`src/rtl/ppu_zero_compress_pkg.sv`:
```
`default_nettype none
// ============================================================================
//  Module      : ppu_zero_compress_pkg
//  Description : Shared constants, packet/entry types and FSM encoding for
//                the PPU zero-compression stage. Build option PPU_RELU_EN
//                clamps negative lane values to zero before compression.
//  Revision    : 1.0 - initial release
// ============================================================================
package ppu_zero_compress_pkg;

    localparam int LANES      = 8;   // pooled lanes per packet
    localparam int DATA_W     = 16;  // signed activation width
    localparam int RUN_W      = 4;   // zero-run field width
    localparam int K_W        = 6;   // output-channel index width
    localparam int FIFO_DEPTH = 8;   // packet FIFO entries (power of 2)
    localparam int LIDX_W     = $clog2(LANES);

    localparam logic [RUN_W-1:0] RUN_MAX = '1;

    // One pooled packet as captured from the pooling stage.
    typedef struct packed {
        logic [LANES-1:0]        valid;
        logic [LANES*DATA_W-1:0] data;
        logic [K_W-1:0]          kc;
    } ppu_lane_pkt_t;

    // One sparse (value, zero-run) entry for the output activation buffer.
    typedef struct packed {
        logic [DATA_W-1:0] data;
        logic [RUN_W-1:0]  run;
        logic [K_W-1:0]    kc;
        logic              eoc;
    } ppu_sparse_entry_t;

    typedef enum logic [1:0] {
        ST_IDLE = 2'd0,
        ST_SCAN = 2'd1,
        ST_EOC  = 2'd2,
        ST_DONE = 2'd3
    } ppu_state_t;

    // Value as seen by the zero detector (optionally rectified).
    function automatic logic [DATA_W-1:0] lane_value(input logic [DATA_W-1:0] v);
`ifdef PPU_RELU_EN
        return v[DATA_W-1] ? '0 : v;
`else
        return v;
`endif
    endfunction

endpackage : ppu_zero_compress_pkg
`default_nettype wire

```
`src/rtl/ppu_pkt_fifo.sv`:
```
`default_nettype none
// ============================================================================
//  Module      : ppu_pkt_fifo
//  Description : Synchronous FIFO of pooled lane packets with full/empty
//                flags; a push while full is accepted when a pop happens in
//                the same cycle.
//  Revision    : 1.0 - initial release
// ============================================================================
module ppu_pkt_fifo
    import ppu_zero_compress_pkg::*;
#(
    parameter int DEPTH = FIFO_DEPTH
) (
    input  logic          clk,
    input  logic          rst,
    input  logic          push_i,
    input  ppu_lane_pkt_t data_i,
    input  logic          pop_i,
    output ppu_lane_pkt_t data_o,
    output logic          full_o,
    output logic          empty_o
);

    localparam int AW = $clog2(DEPTH);

    ppu_lane_pkt_t mem_q [DEPTH];
    logic [AW:0]   wr_ptr_q;
    logic [AW:0]   rd_ptr_q;
    logic          w_do_push;
    logic          w_do_pop;

    // Extra pointer bit distinguishes full from empty when indices match.
    assign empty_o   = (wr_ptr_q == rd_ptr_q);
    assign full_o    = (wr_ptr_q[AW] != rd_ptr_q[AW]) &&
                       (wr_ptr_q[AW-1:0] == rd_ptr_q[AW-1:0]);
    assign w_do_pop  = pop_i && !empty_o;
    assign w_do_push = push_i && (!full_o || w_do_pop);
    assign data_o    = mem_q[rd_ptr_q[AW-1:0]];

    // Pointer update; reset empties the FIFO.
    always_ff @(posedge clk) begin
        if (rst) begin
            wr_ptr_q <= '0;
            rd_ptr_q <= '0;
        end else begin
            if (w_do_push) wr_ptr_q <= wr_ptr_q + 1'b1;
            if (w_do_pop)  rd_ptr_q <= rd_ptr_q + 1'b1;
        end
    end

    // Packet storage (no reset needed, guarded by pointers).
    always_ff @(posedge clk) begin
        if (w_do_push) mem_q[wr_ptr_q[AW-1:0]] <= data_i;
    end

endmodule : ppu_pkt_fifo
`default_nettype wire

```
`src/rtl/ppu_zero_compress.sv`:
```
`default_nettype none
// ============================================================================
//  Module      : ppu_zero_compress
//  Description : Buffers pooled lane packets and serialises them into sparse
//                (value, zero-run) entries, closing each channel with an EOC
//                entry and pulsing done after a finish. Build option
//                PPU_RELU_EN rectifies negative lanes before compression.
//  Revision    : 1.0 - initial release
// ============================================================================
module ppu_zero_compress
    import ppu_zero_compress_pkg::*;
(
    input  logic                    clk,
    input  logic                    rst,
    input  logic [LANES-1:0]        in_valid,
    input  logic [LANES*DATA_W-1:0] in_data,
    input  logic [K_W-1:0]          in_kc,
    input  logic                    in_finish,
    output logic                    out_valid,
    input  logic                    out_ready,
    output logic [DATA_W-1:0]       out_data,
    output logic [RUN_W-1:0]        out_run,
    output logic [K_W-1:0]          out_kc,
    output logic                    out_eoc,
    output logic                    done,
    output logic                    overflow
);

    ppu_state_t              state_q;
    logic [LANES-1:0]        mask_q;       // lanes of the held packet still to scan
    logic [LANES*DATA_W-1:0] lane_data_q;
    logic [K_W-1:0]          pkt_kc_q;     // kc of the held packet
    logic [K_W-1:0]          cur_kc_q;     // channel currently being emitted
    logic [RUN_W-1:0]        run_q;
    logic                    first_q;      // no packet seen since reset/done
    logic                    finish_pend_q;
    logic                    eoc_fin_q;    // current EOC was caused by finish
    logic                    done_q;
    logic                    overflow_q;
    logic                    out_valid_q;
    ppu_sparse_entry_t       out_q;

    ppu_lane_pkt_t           w_push_pkt;
    ppu_lane_pkt_t           w_head;
    logic                    w_full;
    logic                    w_empty;
    logic                    w_push_req;
    logic                    w_push;
    logic                    w_pop;
    logic [LIDX_W-1:0]       w_idx;
    logic [DATA_W-1:0]       w_val;
    logic [LANES-1:0]        w_mask_nxt;
    logic                    w_last;
    logic                    w_advance;
    logic                    w_same_kc;

    assign w_push_pkt = '{valid: in_valid, data: in_data, kc: in_kc};
    assign w_push_req = |in_valid;
    // A full FIFO still accepts when the head leaves this same cycle.
    assign w_push     = w_push_req && (!w_full || w_pop);

    ppu_pkt_fifo #(
        .DEPTH   (FIFO_DEPTH)
    ) u_fifo (
        .clk     (clk),
        .rst     (rst),
        .push_i  (w_push),
        .data_i  (w_push_pkt),
        .pop_i   (w_pop),
        .data_o  (w_head),
        .full_o  (w_full),
        .empty_o (w_empty)
    );

    // Lane pointer = lowest pending valid lane; decide end-of-packet and pops.
    always_comb begin
        w_idx = '0;
        for (int i = LANES - 1; i >= 0; i--) begin
            if (mask_q[i]) w_idx = LIDX_W'(i);
        end
        w_val      = lane_value(lane_data_q[int'(w_idx)*DATA_W +: DATA_W]);
        w_mask_nxt = mask_q & ~(LANES'(1) << w_idx);
        w_last     = (w_mask_nxt == '0);
        w_advance  = !out_valid_q || out_ready;
        w_same_kc  = (w_head.kc == cur_kc_q);
        w_pop      = !w_empty &&
                     ((state_q == ST_IDLE) ||
                      (state_q == ST_SCAN && w_advance && w_last && w_same_kc));
    end

    // Compression FSM with registered entry, done and overflow outputs.
    always_ff @(posedge clk) begin
        if (rst) begin
            state_q       <= ST_IDLE;
            mask_q        <= '0;
            lane_data_q   <= '0;
            pkt_kc_q      <= '0;
            cur_kc_q      <= '0;
            run_q         <= '0;
            first_q       <= 1'b1;
            finish_pend_q <= 1'b0;
            eoc_fin_q     <= 1'b0;
            done_q        <= 1'b0;
            overflow_q    <= 1'b0;
            out_valid_q   <= 1'b0;
            out_q         <= '0;
        end else begin
            done_q <= 1'b0;
            if (w_push_req && w_full && !w_pop) overflow_q <= 1'b1;
            if (out_valid_q && out_ready) out_valid_q <= 1'b0;

            case (state_q)
                ST_IDLE: begin
                    if (!w_empty) begin
                        mask_q      <= w_head.valid;
                        lane_data_q <= w_head.data;
                        pkt_kc_q    <= w_head.kc;
                        if (!first_q && !w_same_kc) begin
                            eoc_fin_q <= 1'b0;
                            state_q   <= ST_EOC;
                        end else begin
                            cur_kc_q <= w_head.kc;
                            first_q  <= 1'b0;
                            state_q  <= ST_SCAN;
                        end
                    end else if (finish_pend_q) begin
                        eoc_fin_q <= 1'b1;
                        state_q   <= ST_EOC;
                    end
                end
                ST_SCAN: begin
                    if (w_advance) begin
                        if (w_val == '0) begin
                            // A zero beyond a full run becomes a padding entry.
                            if (run_q == RUN_MAX) begin
                                out_valid_q <= 1'b1;
                                out_q       <= '{data: '0, run: RUN_MAX, kc: cur_kc_q, eoc: 1'b0};
                                run_q       <= '0;
                            end else begin
                                run_q <= run_q + 1'b1;
                            end
                        end else begin
                            out_valid_q <= 1'b1;
                            out_q       <= '{data: w_val, run: run_q, kc: cur_kc_q, eoc: 1'b0};
                            run_q       <= '0;
                        end
                        if (!w_last) begin
                            mask_q <= w_mask_nxt;
                        end else if (w_pop) begin
                            mask_q      <= w_head.valid;
                            lane_data_q <= w_head.data;
                            pkt_kc_q    <= w_head.kc;
                        end else begin
                            mask_q  <= '0;
                            state_q <= ST_IDLE;
                        end
                    end
                end
                ST_EOC: begin
                    if (out_valid_q && out_q.eoc) begin
                        if (out_ready) begin
                            out_q.eoc <= 1'b0;
                            run_q     <= '0;
                            if (eoc_fin_q) begin
                                done_q  <= 1'b1;
                                state_q <= ST_DONE;
                            end else begin
                                cur_kc_q <= pkt_kc_q;
                                state_q  <= ST_SCAN;
                            end
                        end
                    end else if (w_advance) begin
                        out_valid_q <= 1'b1;
                        out_q       <= '{data: '0, run: run_q, kc: cur_kc_q, eoc: 1'b1};
                    end
                end
                ST_DONE: begin
                    finish_pend_q <= 1'b0;
                    cur_kc_q      <= '0;
                    first_q       <= 1'b1;
                    state_q       <= ST_IDLE;
                end
                default: state_q <= ST_IDLE;
            endcase

            // A new finish is never lost, even when it lands on DONE.
            if (in_finish) finish_pend_q <= 1'b1;
        end
    end

    assign out_valid = out_valid_q;
    assign out_data  = out_q.data;
    assign out_run   = out_q.run;
    assign out_kc    = out_q.kc;
    assign out_eoc   = out_q.eoc;
    assign done      = done_q;
    assign overflow  = overflow_q;

endmodule : ppu_zero_compress
`default_nettype wire

```
`config.mk`:
```
export PLATFORM = asap7
export DESIGN_NAME = ppu_zero_compress
export DESIGN_NICKNAME = d
export VERILOG_FILES = /design/src/rtl/ppu_zero_compress_pkg.sv /design/src/rtl/ppu_pkt_fifo.sv /design/src/rtl/ppu_zero_compress.sv
export SDC_FILE = /design/constraint.sdc
export NUM_CORES = 1
export LEC_CHECK = 0
export BUFFER_PORTS_ARGS = -buffer_cell BUFx4_ASAP7_75t_R
export CAP_MARGIN = 40
export CORE_MARGIN = 2
export CORE_UTILIZATION = 45
export CORNER = WC
export DETAILED_ROUTE_END_ITERATION = 7
export GPL_ROUTABILITY_DRIVEN = 0
export HOLD_SLACK_MARGIN = 2.0
export PLACE_DENSITY = 0.74
export RECOVER_POWER = 25
export SLEW_MARGIN = 20
export SYNTH_ARGS = -nofsm -noshare
export SYNTH_HDL_FRONTEND = slang
export SYNTH_SLANG_ARGS = --single-unit
```
`constraint.sdc`:
```
# times in ps, capacitances in fF
create_clock -name clk -period 1673 [get_ports clk]
set_input_delay 83.65 -clock clk [delete_from_list [all_inputs] [get_ports clk]]
set_output_delay 83.65 -clock clk [all_outputs]
set_load 2 [all_outputs]
```
== Word-level counts from Yosys, hierarchy flattened ==
Memory sizes are Yosys's and may differ from the RTL's. A register that Yosys moved wholly into a read port is not among the register bits.
Index checks and enable logic that the tools add are counted.

* $add $sub $neg: 3
* Equality and inequality tests: 24
* Shift operators: 2
* Muxes and demuxes: 73
* Bitwise logic cells: 5
* Reductions and logical operators: 43

{| class="wikitable"
|+ Operators by type and width
! operator !! number
|-
| 128-bit two-way mux || 4
|-
| 128-bit one-hot mux with 2 select lines || 1
|-
| 128-bit by 8-bit indexed part select with 16-bit output || 1
|-
| 27-bit two-way mux || 4
|-
| 6-bit two-way mux || 9
|-
| 27-bit one-hot mux with 2 select lines || 1
|-
| 8-bit two-way mux || 4
|-
| 3-bit two-way mux || 10
|-
| 26-bit two-way mux || 1
|-
| 2-bit inequality test, second input constant || 11
|-
| 4-bit two-way mux || 5
|-
| 1-bit two-way mux || 18
|-
| 2-bit two-way mux || 9
|-
| 6-bit one-hot mux with 3 select lines || 1
|-
| 16-bit zero test || 1
|-
| 8-bit one-hot mux with 2 select lines || 1
|-
| 5-bit AND reduction || 3
|-
| 1-bit logical AND || 13
|-
| 4-bit by 1-bit adder with 4-bit output, second input constant || 3
|-
| 6-bit one-hot mux with 2 select lines || 1
|-
| 6-bit AND reduction || 2
|-
| 2-bit nonzero test || 5
|-
| 3-bit inequality test, second input constant || 3
|-
| 3-bit AND reduction || 3
|-
| 24 further kinds || 36
|}

* Register bits: 195
* Memory bits (writable): 1,136
* Bits of input ports: 146
* Output and inout port bits: 30
* Memories kept: 1

{| class="wikitable"
|+ Memories
! name !! depth !! bits a word !! read ports !! clocked after memory_dff !! wr ports !! RTL line !! source
|-
| u_fifo.mem_q || 8 || 142 || 1 || 1 || 1 || ppu_pkt_fifo.sv:26 || <nowiki>ppu_lane_pkt_t mem_q [DEPTH];</nowiki>
|}

== Longest topological paths before layout ==
Gate-level depths: netlist of run 1.

* Depth in word-level cells: 21
* Gate-level depth with buffers: 16
* Depth with buffers taken out: 10

== Hierarchy ==
From an unflattened synthesis of run 1, not the netlist that was laid out.

* Cells, all modules: 7,362
* Area, all modules: 945.528 um2

{| class="wikitable"
|+ By module, submodules not included
! module !! instances !! cells an instance !! area each (um2) !! sequential area each (um2)
|-
| ppu_pkt_fifo || 1 || 6,181 || 791.898 || 334.465
|-
| ppu_zero_compress || 1 || 1,181 || 153.629 || 54.529
|}

== Worst setup path before layout of run 1 ==
Ideal clock, no wire load.

* Path kind: register -> register
* Start: register (tool-made name)
* End: memory u_fifo.mem_q[0][100] (netlist bit)
* Library setup time: 28.2 ps
* Arrival time: 730.1 ps
* Data required time: 1,644.8 ps
* Path slack: 914.7 ps
* Cell stages (with the launch flop): 16
* Path buffers: 6
* Period minus slack after synthesis: 758.3 ps
* Cells stage by stage: DFFHQNx1 BUFx12f BUFx2 OA211x2 OR3x1 AND3x1 OR4x1 OR5x1 AO21x1 BUFx6f OR3x1 BUFx6f BUFx12f BUFx12f NAND2x1 OA21x2

{| class="wikitable"
|+ RTL lines
! what !! RTL line
|-
| to (decl) || ppu_pkt_fifo.sv:26
|}

==> results of run 1 <==
[how the worst max path moves through the flow]
stage	start	endpoint	slack, ps	cells past startpoint
global route	register	lane_data_q[42]$_SDFFE_PP0P_	203	12
detailed placement	register	u_fifo.mem_q[2][66]$_DFFE_PP_	415	13
CTS	register	u_fifo.mem_q[2][65]$_DFFE_PP_	403	13
global placement	register	u_fifo.mem_q[2][57]$_DFFE_PP_	418	13
floorplan	register	u_fifo.mem_q[0][100]$_DFFE_PP_	915	15
finish	register	lane_data_q[45]$_SDFFE_PP0P_	251	12
[where the power goes]
| part | switching, W | internal [W] | leakage [nW] |
|---|---|---|---|
| Clock | 0.000267 | 0.000434 | 942 |
| Sequential | 0.000187 | 0.00117 | 4080 |
| Combinational | 0.000555 | 0.000690 | 5700 |
| Total | 0.00101 | 0.00229 | 10700 |
[through the flow]
stage / hold slack, ps / instance area (um^2) / utilization / instances
2_1_floorplan: 86.89 / 895.8 / - / 7111
3_3_place_gp: 90.82 / 888.2 / 0.4503 / 7204
3_5_place_dp: 91.73 / 888.8 / 0.4506 / 7208
4_1_cts: 6.825 / 942.9 / 0.4780 / 7490
5_1_grt: 10.98 / 945.0 / 0.4790 / 7500
6_report: 24.80 / 945.0 / 0.4790 / 7500
[worst max-delay path, delay by kind of cell (launching register included)]
| family | cells | cell delay, ps |
|---|---|---|
| buffers and inverters | 3 | 549 |
| AND/OR/NAND/NOR | 5 | 218 |
| AO/OA/AOI/OAI | 4 | 376 |
| flip-flops | 1 | 185 |
[cells in the mapped netlist (2+ instances only)]
| cell | instances | area share |
|---|---|---|
| AND2x2_ASAP7_75t_R | 86 | 0.0084 |
| AND3x1_ASAP7_75t_R | 167 | 0.016 |
| AND4x1_ASAP7_75t_R | 5 | 0.00057 |
| AND5x1_ASAP7_75t_R | 2 | 0.00026 |
| AO211x2_ASAP7_75t_R | 3 | 0.00078 |
| AO21x1_ASAP7_75t_R | 912 | 0.089 |
| AO221x1_ASAP7_75t_R | 29 | 0.0047 |
| AO32x1_ASAP7_75t_R | 10 | 0.0013 |
| AOI211x1_ASAP7_75t_R | 8 | 0.0016 |
| AOI21x1_ASAP7_75t_R | 17 | 0.0022 |
| AOI221x1_ASAP7_75t_R | 2 | 0.00046 |
| BUFx12f_ASAP7_75t_R | 14 | 0.0041 |
| BUFx2_ASAP7_75t_R | 463 | 0.038 |
| BUFx3_ASAP7_75t_R | 111 | 0.011 |
| BUFx6f_ASAP7_75t_R | 5 | 0.00081 |
| DFFHQNx1_ASAP7_75t_R | 1334 | 0.43 |
| INVx1_ASAP7_75t_R | 613 | 0.030 |
| NAND2x1_ASAP7_75t_R | 1138 | 0.11 |
| NOR2x1_ASAP7_75t_R | 733 | 0.072 |
| NOR3x2_ASAP7_75t_R | 3 | 0.00098 |
| OA211x2_ASAP7_75t_R | 616 | 0.080 |
| OA21x2_ASAP7_75t_R | 462 | 0.053 |
| OA31x2_ASAP7_75t_R | 7 | 0.0017 |
| OA33x2_ASAP7_75t_R | 7 | 0.0011 |
| OAI21x1_ASAP7_75t_R | 11 | 0.0014 |
| OR2x2_ASAP7_75t_R | 18 | 0.0018 |
| OR3x1_ASAP7_75t_R | 301 | 0.029 |
| OR4x1_ASAP7_75t_R | 15 | 0.0017 |
| OR5x1_ASAP7_75t_R | 2 | 0.00026 |
| XNOR2x2_ASAP7_75t_R | 8 | 0.0014 |
| XOR2x2_ASAP7_75t_R | 2 | 0.00036 |
[placed cells by master (no fill, tap or decap), types with 29 or more instances in the layout]
master	netlist	final
NOR2x1_ASAP7_75t_R	733	734
AND2x2_ASAP7_75t_R	86	86
DFFHQNx1_ASAP7_75t_R	1334	1331
INVx1_ASAP7_75t_R	613	609
NAND2x1_ASAP7_75t_R	1138	1138
BUFx2_ASAP7_75t_R	463	199
BUFx4_ASAP7_75t_R	0	175
AND3x1_ASAP7_75t_R	167	167
AO21x1_ASAP7_75t_R	912	912
BUFx24_ASAP7_75t_R	0	79
OA211x2_ASAP7_75t_R	616	616
AO221x1_ASAP7_75t_R	29	29
OR3x1_ASAP7_75t_R	301	301
OA21x2_ASAP7_75t_R	462	462
[layout make-up]
cell class | instances | share of cell area
Inverter | 614 | 0.02859
Timing Repair Buffer | 434 | 0.04436
Clock buffer | 119 | 0.04334
Multi-Input combinational cell | 4569 | 0.4566
Clock inverter | 19 | 0.002746
Tap cell | 411 | 0.01268
Sequential cell | 1334 | 0.4117
[layer usage]
layer  wire (um)  GRT usage  vias up
M1             -          -    23370
M2          7934     0.2369    33209
M3          9237     0.1903     3030
M4          1802    0.01890      285
M5           417    0.01554        0
M6             0          0        0
M7             0          0        -
[what timing repair did]
| item | CTS | global route |
|---|---|---|
| setup buffers | 0 | 0 |
| hold endpoints to repair | 1143 | 0 |
| hold buffers | 144 | 0 |
[cell families (layout without fill, tap and decap cells)]
group | after synthesis | count (layout)
AOI/OAI and AO/OA | 2087 | 2087
and+or+nand+nor | 2471 | 2471
buffers and inverters | 1208 | 1186
xor gates and xnor gates | 10 | 10
adders and majority gates | 1 | 1
DFF | 1334 | 1334
[state kept, by name, indices dropped and copies added (netlist names), named ones only]
name	cells
u_fifo.mem_q	1136
out_kc	6
cur_kc_q	6
state_q	2
out_run	4
out_valid	1
done	1
run_q	4
out_data	16
out_eoc	1
pkt_kc_q	6
eoc_fin_q	1
u_fifo.wr_ptr_q	4
first_q	1
lane_data_q	128
mask_q	8
finish_pend_q	1
overflow	1
u_fifo.rd_ptr_q	4
==> flow_summary_export.csv, run 1 <==
group,metric,value,unit
clock_network,path_clk_slew,21,ps
min_path,min_path_cells,3,
worst_setup_path,critPathMaxStageDelay,205,ps
yosys,cell_count_after_synthesis,7111,
power,vdd_ir_drop_max,1.314,mV
drt,via_per_inst,7.986,
timing,timing.final.crit_period,1422,ps
run_status,run_status,"finished, violations left",
timing,timing.slew.headroom,-0.3436,
clock_network,postCtsResizedCells,0,
timing,worst_slew_pin_tran,430.0,ps
cells_and_area,final.fill_count,9345,
run_status,violations,"max-slew violations",
min_path,hold-path-endpoint,"finish_pend_q$_SDFFE_PP0P_",
yosys,ys.warnings.count,1,
min_path,hold_start,"in_finish",
yosys,number_of_storage_elements_in_the_synthesis_netlist,1334,
yosys,postSynthAreaPerCell,0.1260,um^2
global_route,grt_start_max_net_pins,98,
timing,fin_ws,251.1,ps
clock_network,cts-buffers-inserted,76,
clock_network,tritoncts,"built",
worst_setup_path,register_to_register_setup_slack,251,ps
worst_setup_path,worstRegToRegCells,12,
placement,dpl.hpwl,12090,um
global_route,grtUsageTotal,0.09508,
floorplanning,die-area,2363,um^2
cells_and_area,insertedDiodeCount,0,
drt,dr.first_iter.drc_count,1682,
flow_run,maxCapViolations,0,
yosys,synth_comb_area_leader,"simple AND/OR/NAND/NOR gates",
cells_and_area,multi_input_area,431.5,um^2
timing,setup-violations-final,0,
timing,slew_violations,223,
yosys,synth_simple_gate_area_frac,0.2425,
global_route,wire_length_of_the_first_global_routing_pass,29370,um
floorplanning,initial_core_util,0.4541,
clock_network,cts_buffer_depth,3,
yosys,syn-num-nets,7257,
clock_network,htree_num_levels,3,
placement,port_buffers,175,
worst_setup_path,cp.required,1779,ps
power,power.density,3502,nW/um^2
worst_setup_path,crit_chain,"BUFx2 -> NAND2x1 -> OA211x2 -> OR3x1 -> AOI21x1 -> OR4x1 -> OR5x1 -> AO21x1 -> BUFx2 -> BUFx6f -> AO21x1 -> AND3x1",
timing,rsz0062_at_grt,"false",
worst_setup_path,worstSetupStartpointType,"register",
yosys,synth_adder_area_share,0.0001465,
yosys,synthArstFlopShare,0,
timing,final_hold_viol_count,0,
worst_setup_path,crit_path_max_fanout,79,
worst_setup_path,worstSetupPathType,"reg2reg",
yosys,syn_area,895.8,um^2
cells_and_area,drive_gt1_frac,0.2526,
min_path,worstHoldPathType,"in2reg",
yosys,ys.flop_type,"DFFHQNx1_ASAP7_75t_R",
clock_network,cts.sink_count,1334,
drt,drt_wl_total,19390,um
cells_and_area,finalNetCount,7175,
cells_and_area,relative_area_change_from_synthesis_to_final_layout,5.498,%
drt,route.antenna.remaining_nets,0,
yosys,post_synthesis_xor_xnor_area_fraction,0.001790,
worst_setup_path,timing.critical_path.arrival,1527,ps
power,design_power_total,0.003310,W
timing,layout_worst_path_cycle_share,0.8499,
timing,worst_clk_skew,19.49,ps
floorplanning,floorplan_core_area,1973,um^2
yosys,synth_compound_area_frac,0.2377,
clock_network,worst_skew_pair.late_latency,140,ps
floorplanning,io_pins,176,
global_route,total_grt_overflow,0,
drt,wl_per_cell,2.586,um
floorplanning,die_x,48.62,um
worst_setup_path,critical_path.reg2reg.endpoint,"lane_data_q[45]$_SDFFE_PP0P_",
floorplanning,chipHeight,48.62,um
cells_and_area,regArea,389.1,um^2
power,leakagePower,10720,nW
drt,drc,0,
yosys,ys_seq_area_frac,0.4343,
placement,dp_slack,415.4,ps
timing,max_freq,703.3,MHz
floorplanning,core.rowCount,164,
timing,totalNegativeSetupSlack,0,ps
worst_setup_path,crit_path_end_kind,"register",
clock_network,clock_tree.root_cell,"BUFx16f_ASAP7_75t_R",
yosys,post_synth_num_cell_types,38,
drt,firstDrtPassIters,4,
drt,number_of_vias_after_detailed_routing,59894,
worst_setup_path,critical-path-slowest-cell,"AO21x1_ASAP7_75t_R",
global_route,grt_pass1_vias,52815,
Power figures use the tool's default switching activity.
==> inputs of run 2 (changes only) <==
- ABC_AREA: default -> 1
- clock period: 1673 -> 1490 ps (I/O delays scaled with it)
==> run 2 against run 1 <==
The run still ends with max-slew violations unresolved. Combinational power rose by 68%. Sequential share of layout area fell by 10 points. Clock power rose by 21%.
==> flow_summary_export.csv, run 2 <==
group,metric,value,unit
timing,timing.final.crit_period,1367,ps
worst_setup_path,register_to_register_setup_slack,123,ps
drt,wl_per_cell,2.620,um
global_route,grtUsageTotal,0.09885,
global_route,gr-usage-m4,0.01559,
timing,timing.slew.headroom,-0.3148,
worst_setup_path,crit_path_end_kind,"register",
worst_setup_path,timing.critical_path.arrival,1484,ps
clock_network,post_cts.repair.setup_buffers,0,
worst_setup_path,timing.rr.start,"mask_q[0]$_SDFFE_PP0P_",
clock_network,htree_num_levels,3,
yosys,number_of_storage_elements_in_the_synthesis_netlist,1334,
placement,port_buffers,175,
yosys,ys_seq_area_frac,0.3204,
yosys,synth_top_cells_by_area,"DFFHQNx1_ASAP7_75t_R 32%, NAND3x1_ASAP7_75t_R 16%, OAI21x1_ASAP7_75t_R 13%",
power,combPwrFrac,0.468,
global_route,gr-usage-m2,0.2313,
timing,final_hold_viol_count,0,
global_route,grt_pass1_vias,73011,
yosys,syn-num-nets,10022,
global_route,wire_length_of_the_first_global_routing_pass,40400,um
yosys,synthTopCellsByCount,"1,620 x NAND2x1_ASAP7_75t_R, 1,379 x INVx1_ASAP7_75t_R, 1,334 x DFFHQNx1_ASAP7_75t_R, 1,319 x OAI21x1_ASAP7_75t_R, 1,209 x NAND3x1_ASAP7_75t_R",
timing,totalNegativeSetupSlack,0,ps
power,power_frac_clock,0.189,
drt,firstDrtPassIters,6,
worst_setup_path,cp.required,1607,ps
clock_network,path_clk_slew,30,ps
yosys,cell_count_after_synthesis,9876,
cells_and_area,most_frequent_cells_in_the_layout,"1,619 x NAND2x1_ASAP7_75t_R, 1,371 x INVx1_ASAP7_75t_R, 1,331 x DFFHQNx1_ASAP7_75t_R, 1,319 x OAI21x1_ASAP7_75t_R, 1,209 x NAND3x1_ASAP7_75t_R",
placement,dp_slack,262.9,ps
worst_setup_path,worstSetupPathType,"reg2reg",
power,share_seq_of_total_power,0.343,
cells_and_area,drive_gt1_frac,0.1093,
timing,worst_clk_skew,17.18,ps
placement,dpl.hpwl,16860,um
floorplanning,core.rowCount,191,
worst_setup_path,worstSetupStartpointType,"register",
run_status,run_status,"finished, violations left",
drt,drt_wl_total,26590,um
drt,dr.first_iter.drc_count,1312,
timing,slew_violations,106,
clock_network,postCtsHoldBufs,148,
drt,wl_m4,2390,um
drt,route.antenna.remaining_nets,0,
power,power.density,3566,nW/um^2
cells_and_area,relative_area_change_from_synthesis_to_final_layout,3.592,%
drt,drc,0,
cells_and_area,number_of_flip_flops_in_the_largest_register,1136,
power,leakagePower,12830,nW
global_route,globalRoute.busiestLayer,"M2",
timing,rsz0062_at_grt,"false",
power,vdd_ir_drop_max,3.239,mV
floorplanning,chipHeight,55.94,um
worst_setup_path,critical_path.reg2reg.endpoint,"lane_data_q[70]$_SDFFE_PP0P_",
min_path,hold_start,"rst",
power,netSwitchingFraction,0.3922,
global_route,grt_start_max_net_pins,94,
timing,worst_slew_pin_tran,420.7,ps
global_route,groute.layer.m3.usage,0.2116,
cells_and_area,insertedDiodeCount,0,
yosys,synthArstFlopShare,0,
clock_network,cts.sink_count,1334,
min_path,min_path_cells,4,
drt,number_of_vias_after_detailed_routing,80961,
timing,max_freq,731.6,MHz
power,internal_power,0.002713,W
drt,m3RoutedLength,13670,um
yosys,syn_area,1214,um^2
cells_and_area,finalNetCount,9655,
floorplanning,die_x,55.94,um
floorplanning,initial_core_util,0.4541,
min_path,hold-path-endpoint,"run_q[3]$_SDFFE_PP0P_",
clock_network,clock_tree.root_cell,"BUFx16f_ASAP7_75t_R",
yosys,post_synth_num_cell_types,36,
min_path,worstHoldPathType,"in2reg",
clock_network,cts_buffer_depth,3,
floorplanning,io_pins,176,
clock_network,tritoncts,"built",
timing,setup-violations-final,0,
timing,layout_worst_path_cycle_share,0.9174,
floorplanning,floorplan_core_area,2673,um^2
yosys,postSynthAreaPerCell,0.1229,um^2
yosys,synth_largest_type_area_fraction,0.3204,
power,switching_power,0.001759,W
run_status,violations,"max-slew violations",
drt,via_per_inst,7.977,
clock_network,cts-buffers-inserted,79,
cells_and_area,final.fill_count,12323,
cells_and_area,regArea,389.1,um^2
yosys,synthMostInstantiatedCell,"NAND2x1_ASAP7_75t_R",
worst_setup_path,crit_path_max_fanout,48,
yosys,ys.warnings.count,1,
global_route,total_grt_overflow,0,
clock_network,worst_skew_pair.late_latency,140,ps
flow_run,maxCapViolations,0,
cells_and_area,utilization_after_layout,0.4704,
yosys,synth.largest_area_cell,"DFFHQNx1_ASAP7_75t_R",
floorplanning,die-area,3129,um^2
cells_and_area,layout.cells.most_common,"NAND2x1_ASAP7_75t_R",
drt,m2_length,9843,um
yosys,ys.flop_type,"DFFHQNx1_ASAP7_75t_R",
timing,fin_ws,123.1,ps
worst_setup_path,worstRegToRegCells,16,
clock_network,postCtsResizedCells,0,
cells_and_area,multi_input_area,687.4,um^2
run 2: cell count changes in the layout (fill, tap and decap cells not counted), moves of 151 or more:
| cell | delta |
|---|---|
| NOR2x1_ASAP7_75t_R | -345 |
| OA21x2_ASAP7_75t_R | -161 |
| OR3x1_ASAP7_75t_R | -294 |
| AND3x1_ASAP7_75t_R | -151 |
| NAND2x1_ASAP7_75t_R | +481 |
| OAI21x1_ASAP7_75t_R | +1308 |
| OA211x2_ASAP7_75t_R | -615 |
| AOI21x1_ASAP7_75t_R | +313 |
| INVx1_ASAP7_75t_R | +762 |
| NAND3x1_ASAP7_75t_R | +1209 |
run 2: critical path, cell delays in order, from the launching register on:
cell and delay [ps]:
DFFHQNx1_ASAP7_75t_R 221, AND2x2_ASAP7_75t_R 94, AND2x2_ASAP7_75t_R 39, INVx2_ASAP7_75t_R 15
NOR2x2_ASAP7_75t_R 58, INVx3_ASAP7_75t_R 130, OA21x2_ASAP7_75t_R 72, INVx1_ASAP7_75t_R 18
NAND3x1_ASAP7_75t_R 28, NOR2x1_ASAP7_75t_R 23, INVx1_ASAP7_75t_R 34, OAI21x1_ASAP7_75t_R 37
NAND2x1_ASAP7_75t_R 123, BUFx2_ASAP7_75t_R 150, BUFx2_ASAP7_75t_R 163, AO21x1_ASAP7_75t_R 61
AOI21x1_ASAP7_75t_R 16
run 2: cells by family after synthesis:
logic type,after synthesis,share of synthesized area
AOI/OAI and AO/OA,2866,0.2538
buffers and inverters,2377,0.1136
xor gates and xnor gates,10,0.001321
and+or+nand+nor,3289,0.3108
DFF,1334,0.3204
run 2: routing by layer:
layer	up-vias	part of all wire
M1	30995	-
M2	45285	0.37
M3	4287	0.51
M4	388	0.090
M5	6	0.026
M6	0	0
M7	-	0
run 2: cell type report:
type | instances | area share
Multi-Input combinational cell | 6165 | 0.5466
Sequential cell | 1334 | 0.3094
Clock buffer | 123 | 0.03533
Timing Repair Buffer | 545 | 0.04417
Clock inverter | 23 | 0.002632
Inverter | 1384 | 0.04851
Tap cell | 575 | 0.01333
run 2: power by group through the flow:
| stage | Clock (W) | Sequential [W] | Combinational [W] |
|---|---|---|---|
| detailed placement | 0 | 0.00157 | 0.00206 |
| global placement | 0 | 0.00157 | 0.00203 |
| global route | 0.000875 | 0.00156 | 0.00220 |
| floorplan | 0 | 0.00154 | 0.00185 |
| finish | 0.000848 | 0.00154 | 0.00210 |
| CTS | 0.000850 | 0.00154 | 0.00208 |
run 2: how the worst max path moves through the flow:
stage / from / to / slack, ps
detailed placement: mask_q[0]$_SDFFE_PP0P_ / u_fifo.mem_q[7][70]$_DFFE_PP_ / 263
floorplan: register / u_fifo.mem_q[7][54]$_DFFE_PP_ / 732
CTS: mask_q[0]$_SDFFE_PP0P_ / u_fifo.mem_q[7][70]$_DFFE_PP_ / 259
finish: mask_q[0]$_SDFFE_PP0P_ / lane_data_q[70]$_SDFFE_PP0P_ / 123
global placement: mask_q[0]$_SDFFE_PP0P_ / u_fifo.mem_q[7][70]$_DFFE_PP_ / 286
global route: mask_q[0]$_SDFFE_PP0P_ / lane_data_q[84]$_SDFFE_PP0P_ / 91
run 2: stage by stage:
stage	hold slack [ps]	cells	cell area (um^2)	power, W
2_1_floorplan	87.06	9876	1214	0.003392
3_3_place_gp	88.30	9827	1193	0.003599
3_5_place_dp	88.96	9832	1194	0.003633
4_1_cts	6.326	10126	1252	0.004467
5_1_grt	19.79	10149	1258	0.004629
6_report	27.86	10149	1258	0.004484
==> inputs of run 3 (changes only) <==
- CTS_CLUSTER_DIAMETER: default -> 30
- REMOVE_ABC_BUFFERS: default -> 1
==> run 3 against run 2 <==
The run still ends with max-slew violations unresolved. Core utilization shrank 0.14 points. Setup slack gained 28 ps. Largest cell class unchanged. Non-clock buffer count up 13. Clock power fell by 5.1%. Register-to-register slack gained 28 ps. Fmax rose by 2.1%.
==> flow_summary_export.csv, run 3 (synthesis results as in run 2) <==
group,metric,value,unit
worst_setup_path,worst_setup_path_endpoint,"u_fifo.mem_q[3][59]$_DFFE_PP_",
floorplanning,die_x,55.94,um
clock_network,worst_skew_pair.late_latency,138,ps
clock_network,post_cts.repair.setup_buffers,0,
cells_and_area,fin_cells,10154,
global_route,total_grt_overflow,0,
worst_setup_path,timing.critical_path.arrival,1444,ps
floorplanning,initial_core_util,0.4541,
drt,drt_wl_total,26630,um
drt,number_of_vias_after_detailed_routing,80670,
placement,dp_slack,294.9,ps
placement,dpl.hpwl,16850,um
worst_setup_path,critical_path.reg2reg.endpoint,"u_fifo.mem_q[3][59]$_DFFE_PP_",
drt,dr.first_iter.drc_count,1399,
cells_and_area,most_frequent_cells_in_the_layout,"1,619 x NAND2x1_ASAP7_75t_R, 1,373 x INVx1_ASAP7_75t_R, 1,331 x DFFHQNx1_ASAP7_75t_R, 1,319 x OAI21x1_ASAP7_75t_R, 1,209 x NAND3x1_ASAP7_75t_R",
drt,wl_m4,2629,um
worst_setup_path,worstRegToRegCells,18,
placement,place.detailed.instances,9848,
timing,fin_ws,151.5,ps
timing,final_hold_viol_count,0,
flow_run,maxCapViolations,0,
drt,route.antenna.remaining_nets,0,
clock_network,clock_tree.root_cell,"BUFx16f_ASAP7_75t_R",
worst_setup_path,timing.rr.start,"mask_q[0]$_SDFFE_PP0P_",
timing,timing.slew.headroom,-0.7118,
floorplanning,io_pins,176,
timing,setup-violations-final,0,
drt,wl_per_cell,2.623,um
global_route,wire_length_of_the_first_global_routing_pass,40520,um
worst_setup_path,worstSetupPathType,"reg2reg",
cells_and_area,drive_gt1_frac,0.1094,
run_status,violations,"max-slew violations",
drt,via_per_inst,7.945,
timing,rsz0062_at_grt,"false",
floorplanning,core.rowCount,191,
timing,worst_clk_skew,14.53,ps
cells_and_area,insertedDiodeCount,0,
clock_network,cts_buffer_depth,3,
floorplanning,chipHeight,55.94,um
power,power.density,3549,nW/um^2
drt,m2_length,9941,um
drt,drc,0,
cells_and_area,finalNetCount,9666,
cells_and_area,number_of_flip_flops_in_the_largest_register,1136,
worst_setup_path,register_to_register_setup_slack,152,ps
timing,layout_worst_path_cycle_share,0.8983,
timing,timing.final.crit_period,1338,ps
global_route,grtUsageTotal,0.09918,
drt,firstDrtPassIters,6,
clock_network,htree_num_levels,3,
worst_setup_path,crit_path_end_kind,"register",
worst_setup_path,crit_path_max_fanout,21,
global_route,grt_pass1_vias,72765,
clock_network,cts.sink_count,1334,
clock_network,tritoncts,"built",
timing,worst_slew_pin_tran,547.8,ps
floorplanning,die-area,3129,um^2
drt,m3RoutedLength,13540,um
power,design_power_total,0.004450,W
worst_setup_path,cp_launch_point,"mask_q[0]$_SDFFE_PP0P_",
timing,slew_violations,426,
timing,max_freq,747.1,MHz
global_route,grt_start_max_net_pins,81,
power,vdd_ir_drop_max,1.833,mV
cells_and_area,layout.cells.most_common,"NAND2x1_ASAP7_75t_R",
placement,port_buffers,175,
floorplanning,floorplan_core_area,2673,um^2
min_path,worstHoldPathType,"in2reg",
clock_network,path_clk_slew,25,ps
clock_network,cts-buffers-inserted,77,
cells_and_area,relative_area_change_from_synthesis_to_final_layout,3.279,%
cells_and_area,final.fill_count,12399,
worst_setup_path,worstSetupStartpointType,"register",
run_status,run_status,"finished, violations left",
worst_setup_path,cp.required,1596,ps
timing,totalNegativeSetupSlack,0,ps
power,leakagePower,12720,nW
-- run 3: changes by cell type in the layout (fill, tap and decap cells not counted), moves of 4 or more --
cell	before	now
INVx3_ASAP7_75t_R	10	5
BUFx24_ASAP7_75t_R	87	78
BUFx2_ASAP7_75t_R	211	225
BUFx3_ASAP7_75t_R	38	45
BUFx6f_ASAP7_75t_R	46	29
BUFx4f_ASAP7_75t_R	11	22
BUFx5_ASAP7_75t_R	63	74
INVx5_ASAP7_75t_R	6	2
-- run 3: timing repair --
item	4_1_cts	5_1_grt
gates resized for setup	0	0
hold buffers	147	0
hold endpoints to repair	1147	0
-- run 3: worst min-delay path by stage --
| stage | startpoint | end | cells after the start |
|---|---|---|---|
| floorplan | rst | mask_q[0]$_SDFFE_PP0P_ | 1 |
| finish | in_data[1] | u_fifo.mem_q[6][7]$_DFFE_PP_ | 4 |
| global placement | u_fifo.mem_q[7][44]$_DFFE_PP_ | u_fifo.mem_q[7][44]$_DFFE_PP_ | 3 |
| global route | in_data[1] | u_fifo.mem_q[6][7]$_DFFE_PP_ | 4 |
| detailed placement | u_fifo.mem_q[5][35]$_DFFE_PP_ | u_fifo.mem_q[5][35]$_DFFE_PP_ | 3 |
| CTS | rst | out_kc[5]$_SDFFE_PP0P_ | 3 |
-- run 3: per-stage QoR --
step	utilization	hold WS (ps)	area (um^2)
after CTS	0.4672	2.348	1249
after floorplan	-	65.82	1137
after global placement	0.4463	88.09	1193
after detailed placement	0.4468	88.93	1194
after global routing	0.4690	19.64	1254
final	0.4690	31.13	1254
-- run 3: area by class of cell --
class	instances	area [um^2]	share of cell area
repair buffers	558	55.54	0.04430
inverters	1384	60.97	0.04863
multi-input cells	6165	687.3	0.5482
clock inverters	9	1.254	0.001000
well taps	575	16.77	0.01337
clock buffers	129	42.78	0.03412
flip-flops and latches	1334	389.1	0.3103
-- run 3: power by group --
group | total (W) | leakage [nW] | internal [W] | switching [W]
Combinational | 0.00211 | 7900 | 0.000795 | 0.00130
Sequential | 0.00154 | 3860 | 0.00140 | 0.000139
Clock | 0.000805 | 954 | 0.000501 | 0.000302
Total | 0.00445 | 12700 | 0.00269 | 0.00174
-- run 3: worst max-delay path, stage by stage (launching register included) --
cell	delay (ps)
DFFHQNx1_ASAP7_75t_R	232
AND2x2_ASAP7_75t_R	78
AND2x2_ASAP7_75t_R	33
INVx1_ASAP7_75t_R	17
NOR2x2_ASAP7_75t_R	73
INVx3_ASAP7_75t_R	84
OA21x2_ASAP7_75t_R	62
INVx1_ASAP7_75t_R	19
NAND3x1_ASAP7_75t_R	21
NOR2x1_ASAP7_75t_R	21
INVx1_ASAP7_75t_R	30
OAI21x1_ASAP7_75t_R	48
OAI21x1_ASAP7_75t_R	65
NOR2x1_ASAP7_75t_R	204
BUFx6f_ASAP7_75t_R	100
BUFx6f_ASAP7_75t_R	53
BUFx5_ASAP7_75t_R	78
NAND3x1_ASAP7_75t_R	27
NAND2x1_ASAP7_75t_R	26
-- run 3: metal layers --
layer / vias to the layer above / track usage
M5: 2 / 0.01469
M7: - / 0
M6: 0 / 0
M2: 45128 / 0.2329
M3: 4226 / 0.2111
M4: 303 / 0.01935
M1: 31011 / -
